==> config.mk <==
export PLATFORM = asap7
export DESIGN_NAME = axi4_lite_master_flat
export DESIGN_NICKNAME = d
export VERILOG_FILES = /design/src/rtl/axi4_lite_pkg.sv /design/src/rtl/axi4_lite_if.sv /design/src/rtl/axi4_lite_master.sv /design/src/flat_wrapper.sv
export SDC_FILE = /design/constraint.sdc
export NUM_CORES = 1
export LEC_CHECK = 0
export ABC_AREA = 1
export BUFFER_PORTS_ARGS = -buffer_cell BUFx2_ASAP7_75t_R
export CAP_MARGIN = 30
export CORE_UTILIZATION = 48
export CORNER = TC
export CTS_CLUSTER_DIAMETER = 40
export DETAILED_ROUTE_END_ITERATION = 12
export GPL_ROUTABILITY_DRIVEN = 0
export GPL_TIMING_DRIVEN = 0
export HOLD_SLACK_MARGIN = 6.0
export PLACE_DENSITY = 0.81
export SYNTH_ARGS = -nofsm -noshare
export SYNTH_HDL_FRONTEND = slang
export SYNTH_SLANG_ARGS = --single-unit
export TNS_END_PERCENT = 100
==> constraint.sdc <==
# times in ps, capacitances in fF
create_clock -name clk -period 310 [get_ports clk]
set_clock_uncertainty 20 [all_clocks]
set_input_delay 15.5 -clock clk [delete_from_list [all_inputs] [get_ports clk]]
set_output_delay 15.5 -clock clk [all_outputs]
set_load 2 [all_outputs]
==> src/rtl/axi4_lite_pkg.sv <==
// Shared types for the AXI4-Lite master.
//   resp_t       : AXI response codes (BRESP/RRESP encoding)
//   mst_state_t  : master FSM state encoding
//   AXI_PROT_DEFAULT : protection attribute driven on awprot/arprot
package axi4_lite_pkg;

   typedef enum logic [1:0] {
      OKAY   = 2'b00,
      EXOKAY = 2'b01,
      SLVERR = 2'b10,
      DECERR = 2'b11
   } resp_t;

   typedef enum logic [2:0] {
      ST_IDLE    = 3'd0,
      ST_WR_AW_W = 3'd1,
      ST_WR_B    = 3'd2,
      ST_RD_AR   = 3'd3,
      ST_RD_R    = 3'd4
   } mst_state_t;

   localparam logic [2:0] AXI_PROT_DEFAULT = 3'b000;

endpackage

==> src/rtl/axi4_lite_if.sv <==
// AXI4-Lite bus bundle.
// Ports : clk, rst_n (shared with the attached master/slave)
// Signals: AW (awvalid/awready/awaddr/awprot), W (wvalid/wready/wdata/wstrb),
//          B (bvalid/bready/bresp), AR (arvalid/arready/araddr/arprot),
//          R (rvalid/rready/rdata/rresp)
// Modports: master (initiator side), slave (responder side)
interface axi4_lite #(
   parameter int ADDR_WIDTH = 32,
   parameter int DATA_WIDTH = 32
) (
   input logic clk,
   input logic rst_n
);

   logic                    awvalid;
   logic                    awready;
   logic [ADDR_WIDTH-1:0]   awaddr;
   logic [2:0]              awprot;

   logic                    wvalid;
   logic                    wready;
   logic [DATA_WIDTH-1:0]   wdata;
   logic [DATA_WIDTH/8-1:0] wstrb;

   logic                    bvalid;
   logic                    bready;
   logic [1:0]              bresp;

   logic                    arvalid;
   logic                    arready;
   logic [ADDR_WIDTH-1:0]   araddr;
   logic [2:0]              arprot;

   logic                    rvalid;
   logic                    rready;
   logic [DATA_WIDTH-1:0]   rdata;
   logic [1:0]              rresp;

   modport master (
      output awvalid, awaddr, awprot, input awready,
      output wvalid, wdata, wstrb, input wready,
      input bvalid, bresp, output bready,
      output arvalid, araddr, arprot, input arready,
      input rvalid, rdata, rresp, output rready
   );

   modport slave (
      input clk, rst_n,
      input awvalid, awaddr, awprot, output awready,
      input wvalid, wdata, wstrb, output wready,
      output bvalid, bresp, input bready,
      input arvalid, araddr, arprot, output arready,
      output rvalid, rdata, rresp, input rready
   );

endinterface

==> src/rtl/axi4_lite_master.sv <==
// AXI4-Lite initiator: turns a valid/ready command port into single AXI4-Lite
// write (AW/W/B) or read (AR/R) transactions, one outstanding at a time, and
// reports each completion as a one-cycle pulse on the rsp_* port.
//
// Ports
//   clk, rst_n            clock, synchronous active-low reset
//   axi4_m                AXI4-Lite master modport
//   cmd_valid/cmd_ready   command handshake
//   cmd_write             1 = write, 0 = read
//   cmd_addr/wdata/wstrb  command payload (wdata/wstrb ignored for reads)
//   rsp_valid             one-cycle completion pulse
//   rsp_write/rdata/resp  completion info (rdata = 0 for writes)
//
// Build option
//   AXI4L_MST_TIMEOUT_EN  per-state watchdog; abandons a stalled transaction
//                         after TIMEOUT_CYCLES and reports DECERR.
//
// state   | meaning
// IDLE    | cmd_ready high, waiting for a command
// WR_AW_W | awvalid/wvalid asserted, each drops on its own handshake
// WR_B    | bready high, waiting for the write response
// RD_AR   | arvalid asserted, waiting for arready
// RD_R    | rready high, waiting for read data
module axi4_lite_master
   import axi4_lite_pkg::*;
#(
   parameter int ADDR_WIDTH     = 32,
   parameter int DATA_WIDTH     = 32,
   parameter int TIMEOUT_CYCLES = 256
) (
   input  logic                    clk,
   input  logic                    rst_n,
   axi4_lite.master                axi4_m,
   input  logic                    cmd_valid,
   output logic                    cmd_ready,
   input  logic                    cmd_write,
   input  logic [ADDR_WIDTH-1:0]   cmd_addr,
   input  logic [DATA_WIDTH-1:0]   cmd_wdata,
   input  logic [DATA_WIDTH/8-1:0] cmd_wstrb,
   output logic                    rsp_valid,
   output logic                    rsp_write,
   output logic [DATA_WIDTH-1:0]   rsp_rdata,
   output logic [1:0]              rsp_resp
);

   localparam logic [2:0] IDLE    = ST_IDLE;
   localparam logic [2:0] WR_AW_W = ST_WR_AW_W;
   localparam logic [2:0] WR_B    = ST_WR_B;
   localparam logic [2:0] RD_AR   = ST_RD_AR;
   localparam logic [2:0] RD_R    = ST_RD_R;

   if (TIMEOUT_CYCLES < 2) begin : g_bad_timeout
      $error("axi4_lite_master: TIMEOUT_CYCLES must be >= 2");
   end

   logic [2:0]              state;
   logic [ADDR_WIDTH-1:0]   addr_q;
   logic [DATA_WIDTH-1:0]   wdata_q;
   logic [DATA_WIDTH/8-1:0] wstrb_q;
   logic                    aw_done;
   logic                    w_done;
   logic                    aw_hs;
   logic                    w_hs;
   logic                    advance;
   logic                    timeout_hit;

   // Handshake-side outputs are decoded from state so they drop in the same
   // edge that moves the FSM (including reset and timeout).
   assign axi4_m.awvalid = (state == WR_AW_W) && !aw_done;
   assign axi4_m.wvalid  = (state == WR_AW_W) && !w_done;
   assign axi4_m.bready  = (state == WR_B);
   assign axi4_m.arvalid = (state == RD_AR);
   assign axi4_m.rready  = (state == RD_R);
   assign axi4_m.awaddr  = addr_q;
   assign axi4_m.araddr  = addr_q;
   assign axi4_m.wdata   = wdata_q;
   assign axi4_m.wstrb   = wstrb_q;
   assign axi4_m.awprot  = AXI_PROT_DEFAULT;
   assign axi4_m.arprot  = AXI_PROT_DEFAULT;

   // rst_n gates cmd_ready so nothing is offered while reset is held.
   assign cmd_ready = (state == IDLE) && rst_n;

   assign aw_hs = axi4_m.awvalid && axi4_m.awready;
   assign w_hs  = axi4_m.wvalid && axi4_m.wready;

   // advance: the handshake this state is waiting for completes this cycle.
   always_comb begin
      advance = 1'b0;
      case (state)
         WR_AW_W: advance = (aw_done || aw_hs) && (w_done || w_hs);
         WR_B:    advance = axi4_m.bvalid;
         RD_AR:   advance = axi4_m.arready;
         RD_R:    advance = axi4_m.rvalid;
         default: advance = 1'b0;
      endcase
   end

`ifdef AXI4L_MST_TIMEOUT_EN
   localparam int CNT_W = (TIMEOUT_CYCLES > 2) ? $clog2(TIMEOUT_CYCLES) : 1;
   localparam logic [CNT_W-1:0] TO_LAST = CNT_W'(TIMEOUT_CYCLES - 1);

   logic [CNT_W-1:0] to_cnt;

   // Counter is 0 in the first cycle of every state, so the abort edge falls
   // TIMEOUT_CYCLES cycles after state entry.
   assign timeout_hit = (state != IDLE) && !advance && (to_cnt == TO_LAST);

   always_ff @(posedge clk) begin
      if (!rst_n) begin
         to_cnt <= '0;
      end else if ((state == IDLE) || advance || timeout_hit) begin
         to_cnt <= '0;
      end else begin
         to_cnt <= to_cnt + 1'b1;
      end
   end
`else
   assign timeout_hit = 1'b0;
`endif

   always_ff @(posedge clk) begin
      if (!rst_n) begin
         state     <= IDLE;
         addr_q    <= '0;
         wdata_q   <= '0;
         wstrb_q   <= '0;
         aw_done   <= 1'b0;
         w_done    <= 1'b0;
         rsp_valid <= 1'b0;
         rsp_write <= 1'b0;
         rsp_rdata <= '0;
         rsp_resp  <= 2'b00;
      end else begin
         rsp_valid <= 1'b0;
         case (state)
            IDLE: begin
               if (cmd_valid) begin
                  addr_q  <= cmd_addr;
                  wdata_q <= cmd_wdata;
                  wstrb_q <= cmd_wstrb;
                  aw_done <= 1'b0;
                  w_done  <= 1'b0;
                  state   <= cmd_write ? WR_AW_W : RD_AR;
               end
            end
            WR_AW_W: begin
               if (aw_hs) aw_done <= 1'b1;
               if (w_hs)  w_done  <= 1'b1;
               if (advance) state <= WR_B;
            end
            WR_B: begin
               if (advance) begin
                  state     <= IDLE;
                  rsp_valid <= 1'b1;
                  rsp_write <= 1'b1;
                  rsp_rdata <= '0;
                  rsp_resp  <= axi4_m.bresp;
               end
            end
            RD_AR: begin
               if (advance) state <= RD_R;
            end
            RD_R: begin
               if (advance) begin
                  state     <= IDLE;
                  rsp_valid <= 1'b1;
                  rsp_write <= 1'b0;
                  rsp_rdata <= axi4_m.rdata;
                  rsp_resp  <= axi4_m.rresp;
               end
            end
            default: state <= IDLE;
         endcase

         if (timeout_hit) begin
            state     <= IDLE;
            rsp_valid <= 1'b1;
            rsp_write <= (state == WR_AW_W) || (state == WR_B);
            rsp_rdata <= '0;
            rsp_resp  <= DECERR;
         end
      end
   end

endmodule

==> src/flat_wrapper.sv <==
// flat-port wrapper written by rule: the top's interface ports become plain ports
module axi4_lite_master_flat import axi4_lite_pkg::*;
#(
   parameter int ADDR_WIDTH     = 32,
   parameter int DATA_WIDTH     = 32,
   parameter int TIMEOUT_CYCLES = 256
)
  (clk, rst_n, cmd_valid, cmd_ready, cmd_write, cmd_addr, cmd_wdata, cmd_wstrb, rsp_valid, rsp_write, rsp_rdata, rsp_resp, axi4_m_awvalid, axi4_m_awaddr, axi4_m_awprot, axi4_m_awready, axi4_m_wvalid, axi4_m_wdata, axi4_m_wstrb, axi4_m_wready, axi4_m_bvalid, axi4_m_bresp, axi4_m_bready, axi4_m_arvalid, axi4_m_araddr, axi4_m_arprot, axi4_m_arready, axi4_m_rvalid, axi4_m_rdata, axi4_m_rresp, axi4_m_rready);
  axi4_lite #(.ADDR_WIDTH(ADDR_WIDTH), .DATA_WIDTH(DATA_WIDTH)) axi4_m_i (.clk(clk), .rst_n(rst_n));
  input  logic clk;
  input  logic rst_n;
  input  logic cmd_valid;
  output logic cmd_ready;
  input  logic cmd_write;
  input  logic [ADDR_WIDTH-1:0] cmd_addr;
  input  logic [DATA_WIDTH-1:0] cmd_wdata;
  input  logic [DATA_WIDTH/8-1:0] cmd_wstrb;
  output logic rsp_valid;
  output logic rsp_write;
  output logic [DATA_WIDTH-1:0] rsp_rdata;
  output logic [1:0] rsp_resp;
  output wire logic [$bits(axi4_m_i.awvalid)-1:0] axi4_m_awvalid;
  output wire logic [$bits(axi4_m_i.awaddr)-1:0] axi4_m_awaddr;
  output wire logic [$bits(axi4_m_i.awprot)-1:0] axi4_m_awprot;
  input wire logic [$bits(axi4_m_i.awready)-1:0] axi4_m_awready;
  output wire logic [$bits(axi4_m_i.wvalid)-1:0] axi4_m_wvalid;
  output wire logic [$bits(axi4_m_i.wdata)-1:0] axi4_m_wdata;
  output wire logic [$bits(axi4_m_i.wstrb)-1:0] axi4_m_wstrb;
  input wire logic [$bits(axi4_m_i.wready)-1:0] axi4_m_wready;
  input wire logic [$bits(axi4_m_i.bvalid)-1:0] axi4_m_bvalid;
  input wire logic [$bits(axi4_m_i.bresp)-1:0] axi4_m_bresp;
  output wire logic [$bits(axi4_m_i.bready)-1:0] axi4_m_bready;
  output wire logic [$bits(axi4_m_i.arvalid)-1:0] axi4_m_arvalid;
  output wire logic [$bits(axi4_m_i.araddr)-1:0] axi4_m_araddr;
  output wire logic [$bits(axi4_m_i.arprot)-1:0] axi4_m_arprot;
  input wire logic [$bits(axi4_m_i.arready)-1:0] axi4_m_arready;
  input wire logic [$bits(axi4_m_i.rvalid)-1:0] axi4_m_rvalid;
  input wire logic [$bits(axi4_m_i.rdata)-1:0] axi4_m_rdata;
  input wire logic [$bits(axi4_m_i.rresp)-1:0] axi4_m_rresp;
  output wire logic [$bits(axi4_m_i.rready)-1:0] axi4_m_rready;
  assign axi4_m_awvalid = axi4_m_i.awvalid;
  assign axi4_m_awaddr = axi4_m_i.awaddr;
  assign axi4_m_awprot = axi4_m_i.awprot;
  assign axi4_m_i.awready = axi4_m_awready;
  assign axi4_m_wvalid = axi4_m_i.wvalid;
  assign axi4_m_wdata = axi4_m_i.wdata;
  assign axi4_m_wstrb = axi4_m_i.wstrb;
  assign axi4_m_i.wready = axi4_m_wready;
  assign axi4_m_i.bvalid = axi4_m_bvalid;
  assign axi4_m_i.bresp = axi4_m_bresp;
  assign axi4_m_bready = axi4_m_i.bready;
  assign axi4_m_arvalid = axi4_m_i.arvalid;
  assign axi4_m_araddr = axi4_m_i.araddr;
  assign axi4_m_arprot = axi4_m_i.arprot;
  assign axi4_m_i.arready = axi4_m_arready;
  assign axi4_m_i.rvalid = axi4_m_rvalid;
  assign axi4_m_i.rdata = axi4_m_rdata;
  assign axi4_m_i.rresp = axi4_m_rresp;
  assign axi4_m_rready = axi4_m_i.rready;
  axi4_lite_master #(.ADDR_WIDTH(ADDR_WIDTH), .DATA_WIDTH(DATA_WIDTH), .TIMEOUT_CYCLES(TIMEOUT_CYCLES)) u_core (.clk(clk), .rst_n(rst_n), .axi4_m(axi4_m_i), .cmd_valid(cmd_valid), .cmd_ready(cmd_ready), .cmd_write(cmd_write), .cmd_addr(cmd_addr), .cmd_wdata(cmd_wdata), .cmd_wstrb(cmd_wstrb), .rsp_valid(rsp_valid), .rsp_write(rsp_write), .rsp_rdata(rsp_rdata), .rsp_resp(rsp_resp));
endmodule
=== After elaboration in Yosys (flattened, before gate mapping) ===
Index checks and enable logic that the tools add are counted.

* Equal/unequal tests: 12
* Multiplexer cells: 22
* Reductions and logical operators: 20

{| class="wikitable"
|+ Operator list
! cell !! number
|-
| $mux 32 || 2
|-
| $pmux 32 s2 || 1
|-
| $ne 2x1->1 const B || 7
|-
| $mux 3 || 4
|-
| $pmux 3 s4 || 1
|-
| $reduce_and 3->1 || 3
|-
| $eq 3x2->1 const B || 2
|-
| $logic_and 1x1->1 || 6
|-
| $mux 1 || 6
|-
| $mux 2 || 3
|-
| $pmux 1 s2 || 3
|-
| $pmux 1 s4 || 1
|-
| $pmux 2 s2 || 1
|-
| $reduce_and 2->1 || 2
|-
| $reduce_and 4->1 || 1
|-
| $reduce_bool 2->1 || 2
|-
| $eq 3x1->1 const B || 1
|-
| $eq 3x3->1 const B || 1
|-
| $logic_not 3->1 || 1
|-
| $logic_not 1->1 || 2
|-
| $logic_or 1x1->1 || 2
|-
| $ne 2x2->1 const B || 1
|-
| $reduce_or 2->1 || 1
|}

* Bits in registers: 109
* Input port bits: 113

=== Logic depth before layout (Yosys ltp) ===
Gate-level depths: netlist of the first run.

* Depth in word-level cells: 8
* Gate-level depth with buffers: 9
* Mapped depth without buffers: 8

=== Worst setup path before layout of the first run ===
No wires, ideal clock.

* Path type: register -> register
* Start: reg u_core.state[0]
* End: reg u_core.state[0]
* Arrival: 237.8 ps
* Setup slack: 34.3 ps
* Stages on the path, launching flop included: 8
* Buffers on the path: 1
* Path through: DFFHQNx1 > NAND2x1 > NOR2x1 > NAND2x1 > AND2x4 > BUFx12f > AND3x1 > OA21x2

* Word-level cells in the longest chain between the ends: 8
* Elaborated cells between the ends (all ways): 20
* Those cells by class: eq/ne (8); mux (2); reduce/logical (10)

{| class="wikitable"
|+ Ends and longest elaborated chain
! item !! RTL line !! source
|-
| start, declared || axi4_lite_master.sv:56 || <nowiki>logic [2:0] state;</nowiki>
|-
| start signal, assigned || axi4_lite_master.sv:144 || <nowiki>state <= cmd_write ? WR_AW_W : RD_AR;</nowiki>
|-
| $eq 3x1->1 || - ||
|-
| $logic_and 1x1->1, on equally long branches || axi4_lite_master.sv:69, axi4_lite_master.sv:70 ||
|-
| $logic_and 1x1->1, on equally long branches || axi4_lite_master.sv:84, axi4_lite_master.sv:85 ||
|-
| $logic_or 1x1->1 || axi4_lite_master.sv:91 || <nowiki>WR_AW_W: advance = (aw_done || aw_hs) && (w_done || w_hs);</nowiki>
|-
| $logic_and 1x1->1 || axi4_lite_master.sv:91 ||
|-
| $pmux 1 s4 || axi4_lite_master.sv:90 || <nowiki>case (state)</nowiki>
|-
| $ne 2x1->1 (no source line) || - ||
|-
| $reduce_and 4->1 (no source line) || - ||
|}

Parallel ways exist; a longest one is shown, timed or not.
A chain may end at the register's enable or synchronous reset.

=== Worst setup path in the final report of the first run ===
* Start: reg u_core.state[0]
* End: reg u_core.addr_q[1], in the netlist u_core.axi4_m.araddr[1]

* Word-level cells in the longest chain between the ends: 2

{| class="wikitable"
|+ Ends and longest elaborated chain
! item !! RTL line !! source
|-
| $logic_not 3->1 || axi4_lite_master.sv:136 || <nowiki>case (state)</nowiki>
|-
| $reduce_and 2->1 (no source line) || - ||
|-
| end signal, assigned || axi4_lite_master.sv:139 || <nowiki>addr_q <= cmd_addr;</nowiki>
|-
| end, declared || axi4_lite_master.sv:57 || <nowiki>logic [ADDR_WIDTH-1:0] addr_q;</nowiki>
|}

No other way between the ends.

==> impl_metrics.yaml, run 1 <==
timing:
  fmax_ghz: 3.23
  post-route-period-util_pct: 99.8
  slew_violations: 0
  post-route-min-period_ps: 309
  relSlewSlack_pct: 83.4
  finalSetupViolCount: 0
  hold_viol: 0
  fin_tns_setup_ps: 0
  worstMarginPinSlew_ps: 53.0
logic_synthesis:
  syn_avg_cell_area_sq_um: 0.121
  ys.flop_type: "DFFHQNx1"
  synth_cell_types: 25
  synth_seq_cells: 109
  ys_warn_count: 1
  syn_area_sq_um: 70.8
  synth_cells: 583
  async_flop_share_pct: 0
  synth_top_area_share_pct: 44.9
  synth_area_leaders: "DFFHQNx1, OA21x2, INVx1"
  yosys.area.top_type: "DFFHQNx1"
  synth_most_common_cell: "OA21x2"
  yosysSeqAreaShare_pct: 44.9
  yosys-top-cells-count: "OA21x2, INVx1, DFFHQNx1"
cells_and_area:
  n_antenna_cell: 0
  area_delta_synth_final_pct: 74.2
  multiInputGateArea_sq_um: 27.8
  ff_latch_area_sq_um: 31.8
  num-fill-cells: 477
  final_nets: 1368
  drive_gt1_share_pct: 73.2
worst_setup_path:
  critPathMaxStageDelay_ps: 68
  slowest_stage: "DFFHQNx2"
  cp-end-kind: "flop"
  rr_worst_depth: 8
  crit_start: "u_core.state[0]$_SDFFE_PN0P_"
  start_kind: "flop"
  crit_arrival_ps: 345
  path_cells: "BUFx3 -> NAND2x2 -> NOR2x1 -> AND2x4 -> INVx2 -> BUFx4f -> BUFx3 -> OA21x2"
  worstSetupEndpoint: "u_core.axi4_m.araddr[1]$_SDFFE_PN0P_"
  criticalPathCategory: "reg -> reg"
  crit_path_frequent_cell: "BUFx3"
  worstPathRequired_ps: 345
  r2r_start: "u_core.state[0]$_SDFFE_PN0P_"
  worstPathMaxFanout: 10
  r2r_setup_slack_ps: 0.7
  r2r-end: "u_core.axi4_m.araddr[1]$_SDFFE_PN0P_"
detailed_routing:
  vias: 8548
  routedWlPerCell_microns: 2.17
  wl_mm: 2.92
  drt-pass1-iter-count: 4
  drtIter0Drc: 129
  post_drt_via_cell_ratio: 6.35
  antenna_left: 0
  drc: 0
global_route:
  grt_pass1_vias: 6938
  grt_pass1_wl_mm: 3.34
  overflow: 0
  track_usage_pct: 13.2
  grt_start_max_net_pins: 17
placed_design:
  io_buffers: 253
  hpwl_mm: 1.40
die:
  die_h_microns: 14.1
  initial_core_util_pct: 49.3
  die_w_microns: 14.1
  io_pins: 261
  core_sq_um: 144
  placementRows: 44
  die-area_sq_um: 200
job:
  cap_violations: 0
power:
  p_leak_uw: 0.121
  p_per_area_nw_per_um2: 10600
  fin_total_pwr_uw: 1310
  ir_drop_mv: 3.78
min_path:
  hold_path_class: "in -> reg"
  min_from: "axi4_m_awready"
clocking:
  cts_tree: "done"
  h-tree-depth: 3
  cts_sinks: 109
  clkSlewWorstSetupHoldPaths_ps: 30
  clk_latency_ps: 67
  clockRootBuffer: "BUFx4"
  cts_buffers: 9
  cts_buffer_depth: 2
outcome:
  status: "completed"
-- cell type report --
cell class              count  area share [%]
plain buffers              76            5.09
inverters                 115            4.10
clock inverters             3           0.177
repair buffers            656            38.8
tie cells                   6           0.213
flip-flops and latches    109            25.8
well taps                  88            2.08
multi-input cells         282            22.6
clock buffers              11            1.19
-- worst max-delay path: cells and delay by family (launching register included) --
family                 cells  cell delay, ps
AOI/OAI and AO/OA          1              27
and+or+nand+nor            3              67
DFF                        1              68
buffers and inverters      4             109
-- metal layers --
| metal | vias up | wire length [microns] | global-route usage [%] |
|---|---|---|---|
| M6 | 0 | 0 | 0 |
| M1 | 3124 | - | - |
| M4 | 194 | 476 | 6.79 |
| M7 | - | 0 | 0 |
| M3 | 949 | 1450 | 26.7 |
| M2 | 4279 | 803 | 26.1 |
| M5 | 2 | 190 | 4.88 |
-- cells in the final DEF, fill, tap and decap left out, drive strengths merged --
cell	instances
AO21	34
NOR3	2
AND2	8
OR2	2
NOR2	8
OAI21	4
DFFHQN	109
OAI22	1
INV	118
NAND2	42
AOI21	3
TIELO	6
BUF	743
OA21	139
AND3	33
OA211	5
NAND3	1
-- cells by family after synthesis --
family / after synthesis / share of synthesized area (%)
DFF: 109 / 44.9
and+or+nand+nor: 96 / 12.9
AOI/OAI and AO/OA: 186 / 26.4
buffers and inverters: 191 / 15.8
other: 1 / 0.0618
-- power by group --
group | total, uW | leakage (uW) | switching, uW | internal (uW)
logic | 557 | 0.0943 | 259 | 298
registers | 524 | 0.0246 | 25.4 | 499
clock network | 232 | 0.00216 | 137 | 94.8
total | 1310 | 0.121 | 422 | 892
-- registers in the layout, summed over array words and instances, names as in the netlist --
name	cells
u_core.w_done	1
u_core.aw_done	1
u_core.axi4_m.wstrb	4
u_core.rsp_resp	2
u_core.rsp_valid	1
u_core.state	3
u_core.rsp_write	1
u_core.axi4_m.araddr	32
u_core.rsp_rdata	32
u_core.axi4_m.wdata	32
-- stage by stage --
stage	hold WS, ps	setup WS (ps)	instance area (sq um)	std cells	util, %
detailed placement	22.9	11.9	92.0	929	64.1
global placement	22.8	15.3	92.0	929	64.1
floorplan	6.34	34.3	71.0	588	-
global route	7.64	-2.80	123	1346	85.8
CTS	-42.6	0.717	108	1136	75.1
finish	7.64	0.691	123	1346	85.8
-- how the worst min path moves through the flow --
stage / endpoint / slack, ps / depth (start not counted)
after global placement: u_core.axi4_m.wdata[18]$_SDFFE_PN0P_ / 23 / 2
after global routing: u_core.rsp_resp[0]$_SDFFE_PN0P_ / 8 / 5
after CTS: u_core.rsp_rdata[12]$_SDFFE_PN0P_ / -43 / 3
after floorplan: u_core.axi4_m.araddr[0]$_SDFFE_PN0P_ / 6 / 1
final: u_core.state[1]$_SDFFE_PN0P_ / 8 / 7
after detailed placement: u_core.axi4_m.wdata[22]$_SDFFE_PN0P_ / 23 / 2
-- timing repair --
item                                    in CTS  in global routing
setup buffers                                1                  2
hold endpoints to repair                   109                109
hold buffers                               192                208
endpoints found under the setup margin       3                 22
resized for setup                            3                  5
pin swaps                                    0                  1
Note: power is estimated with default switching activity, not from simulation.
==> run 2: changes to the inputs <==
BUFFER_PORTS_ARGS = -buffer_cell BUFx4_ASAP7_75t_R   (was -buffer_cell BUFx2_ASAP7_75t_R)
==> run 2 against run 1 <==
Against the previous run: the run now ends with setup timing unresolved; total power up 4.5%; setup slack worse by 3.1 ps; design area up 6.3%; sequential share of layout area down 1.5 points; critical endpoint is now u_core.axi4_m.araddr[7]$_SDFFE_PN0P_.
==> impl_metrics.yaml, run 2 (synthesis gave the netlist of run 1 again) <==
worst_setup_path:
  crit_arrival_ps: 352
  criticalPathCategory: "reg -> reg"
  slowest_stage: "DFFHQNx2"
  path_cells: "BUFx6f -> NAND2x2 -> NOR2x1 -> AND2x4 -> INVx2 -> BUFx3 -> BUFx3 -> OA21x2"
  cp-end-kind: "flop"
  worstPathRequired_ps: 349
  crit_start: "u_core.state[2]$_SDFFE_PN0P_"
  critPathMaxStageDelay_ps: 74
  critPathBufInv: 4
  cp_top_family: "buffers and inverters"
  crit_path_frequent_cell: "BUFx3"
  r2r_start: "u_core.state[2]$_SDFFE_PN0P_"
  worstPathMaxFanout: 10
  start_kind: "flop"
clocking:
  cts_buffer_depth: 2
  h-tree-depth: 3
  clkSlewWorstSetupHoldPaths_ps: 30
  cts_sinks: 109
  cts_tree: "done"
  clockRootBuffer: "BUFx4"
  clk_latency_ps: 68
  cts_buffers: 9
detailed_routing:
  vias: 8745
  drt-pass1-iter-count: 4
  post_drt_via_cell_ratio: 6.46
  wl_mm: 3.08
  routedWlPerCell_microns: 2.28
  drtIter0Drc: 176
  antenna_left: 0
  drc: 0
global_route:
  grt.busiest_layer: "M2"
  grt_pass1_wl_mm: 3.53
  grt_start_max_net_pins: 18
  overflow: 0
  grt_use_m4_pct: 7.27
  grt_pass1_vias: 6959
  track_usage_pct: 14.1
  grt_use_m2_pct: 28.4
  m3_usage_pct: 28.2
power:
  p_clk_share_pct: 16.4
  ir_drop_mv: 3.76
  internal_power_uw: 935
  p_leak_uw: 0.139
  swShare_pct: 31.9
  comb_power_share_pct: 45.4
  p_switching_uw: 438
  pwr-share-seq_pct: 38.2
  p_per_area_nw_per_um2: 10500
min_path:
  min_from: "axi4_m_wready"
  hold_path_class: "in -> reg"
job:
  cap_violations: 0
timing:
  hold_ws_ps: 9.56
  fmax_ghz: 3.20
  rsz0062_at_grt: "yes"
  relSlewSlack_pct: 82.5
  worstMarginPinSlew_ps: 55.9
  post-route-period-util_pct: 101
  fin_ws_ps: -2.40
  finalSetupViolCount: 16
  hold_viol: 0
  slew_violations: 0
  post-route-min-period_ps: 312
die:
  initial_core_util_pct: 49.3
  placementRows: 44
  core_sq_um: 144
  die_w_microns: 14.1
  die_h_microns: 14.1
  io_pins: 261
  die-area_sq_um: 200
cells_and_area:
  n_antenna_cell: 0
  finalNonFillerCells: 1354
  utilization_pct: 91.3
  final_cell_mix: "BUFx2, BUFx4, OA21x2"
  drive_gt1_share_pct: 73.3
  final_common_cell: "BUFx2"
  final_nets: 1374
  area_delta_synth_final_pct: 85.2
outcome:
  violations: "setup timing"
  status: "complete, but fails checks"
placed_design:
  io_buffers: 253
  post-place-cells: 929
  hpwl_mm: 1.47
run 2: timing repair:
item                                   in CTS  in global routing
hold buffers                              192                208
gates resized for setup                     4                  0
endpoints found under the hold margin     109                109
setup buffers                               1                  9
pin swaps                                   0                  1
setup endpoints to repair                   3                 20
run 2: final timing paths:
path                                          end  depth (start not counted)  slack (ps)
max          u_core.axi4_m.araddr[7]$_SDFFE_PN0P_                          8          -2
min                  u_core.state[1]$_SDFFE_PN0P_                          7          10
max reg2reg  u_core.axi4_m.araddr[7]$_SDFFE_PN0P_                          8          -2
min reg2reg     u_core.rsp_rdata[29]$_SDFFE_PN0P_                          2          45
run 2: worst reg2reg max path: stages (launching register included):
cell and delay [ps]:
DFFHQNx2 74, BUFx6f 27, NAND2x2 16, NOR2x1 18
AND2x4 30, INVx2 22, BUFx3 33, BUFx3 34
OA21x2 29
run 2: through the flow:
step	instance area (sq um)	TNS (ps)	total power [uW]	worst slack (ps)
6_report	131	-19.6	1370	-2.40
5_1_grt	131	-137	1400	-8.04
4_1_cts	115	0	1280	0.153
3_5_place_dp	99.4	0	1020	13.9
3_3_place_gp	99.4	0	1010	16.7
2_1_floorplan	71.0	0	830	34.3
run 2: routing by layer:
layer / wire length, microns / vias to the layer above
M1: - / 3138
M2: 895 / 4388
M3: 1470 / 1013
M4: 524 / 202
M5: 189 / 2
M6: 0 / 2
M7: 3 / -
run 2: final cells by class:
class | instances | area (sq um)
Clock buffer | 12 | 1.27
Sequential cell | 109 | 31.8
Fill cell | 395 | 12.5
Clock inverter | 4 | 0.365
Multi-Input combinational cell | 282 | 27.8
Tap cell | 88 | 2.57
Timing Repair Buffer | 663 | 55.9
Inverter | 115 | 5.04
Buffer | 75 | 6.11
Tie cell | 6 | 0.262
run 2: power by group through the flow:
stage          sequential, uW  combinational [uW]  clock (uW)
6_report                  525                 624         225
5_1_grt                   526                 640         232
4_1_cts                   519                 540         219
3_5_place_dp              539                 479           0
3_3_place_gp              538                 475           0
2_1_floorplan             536                 294           0
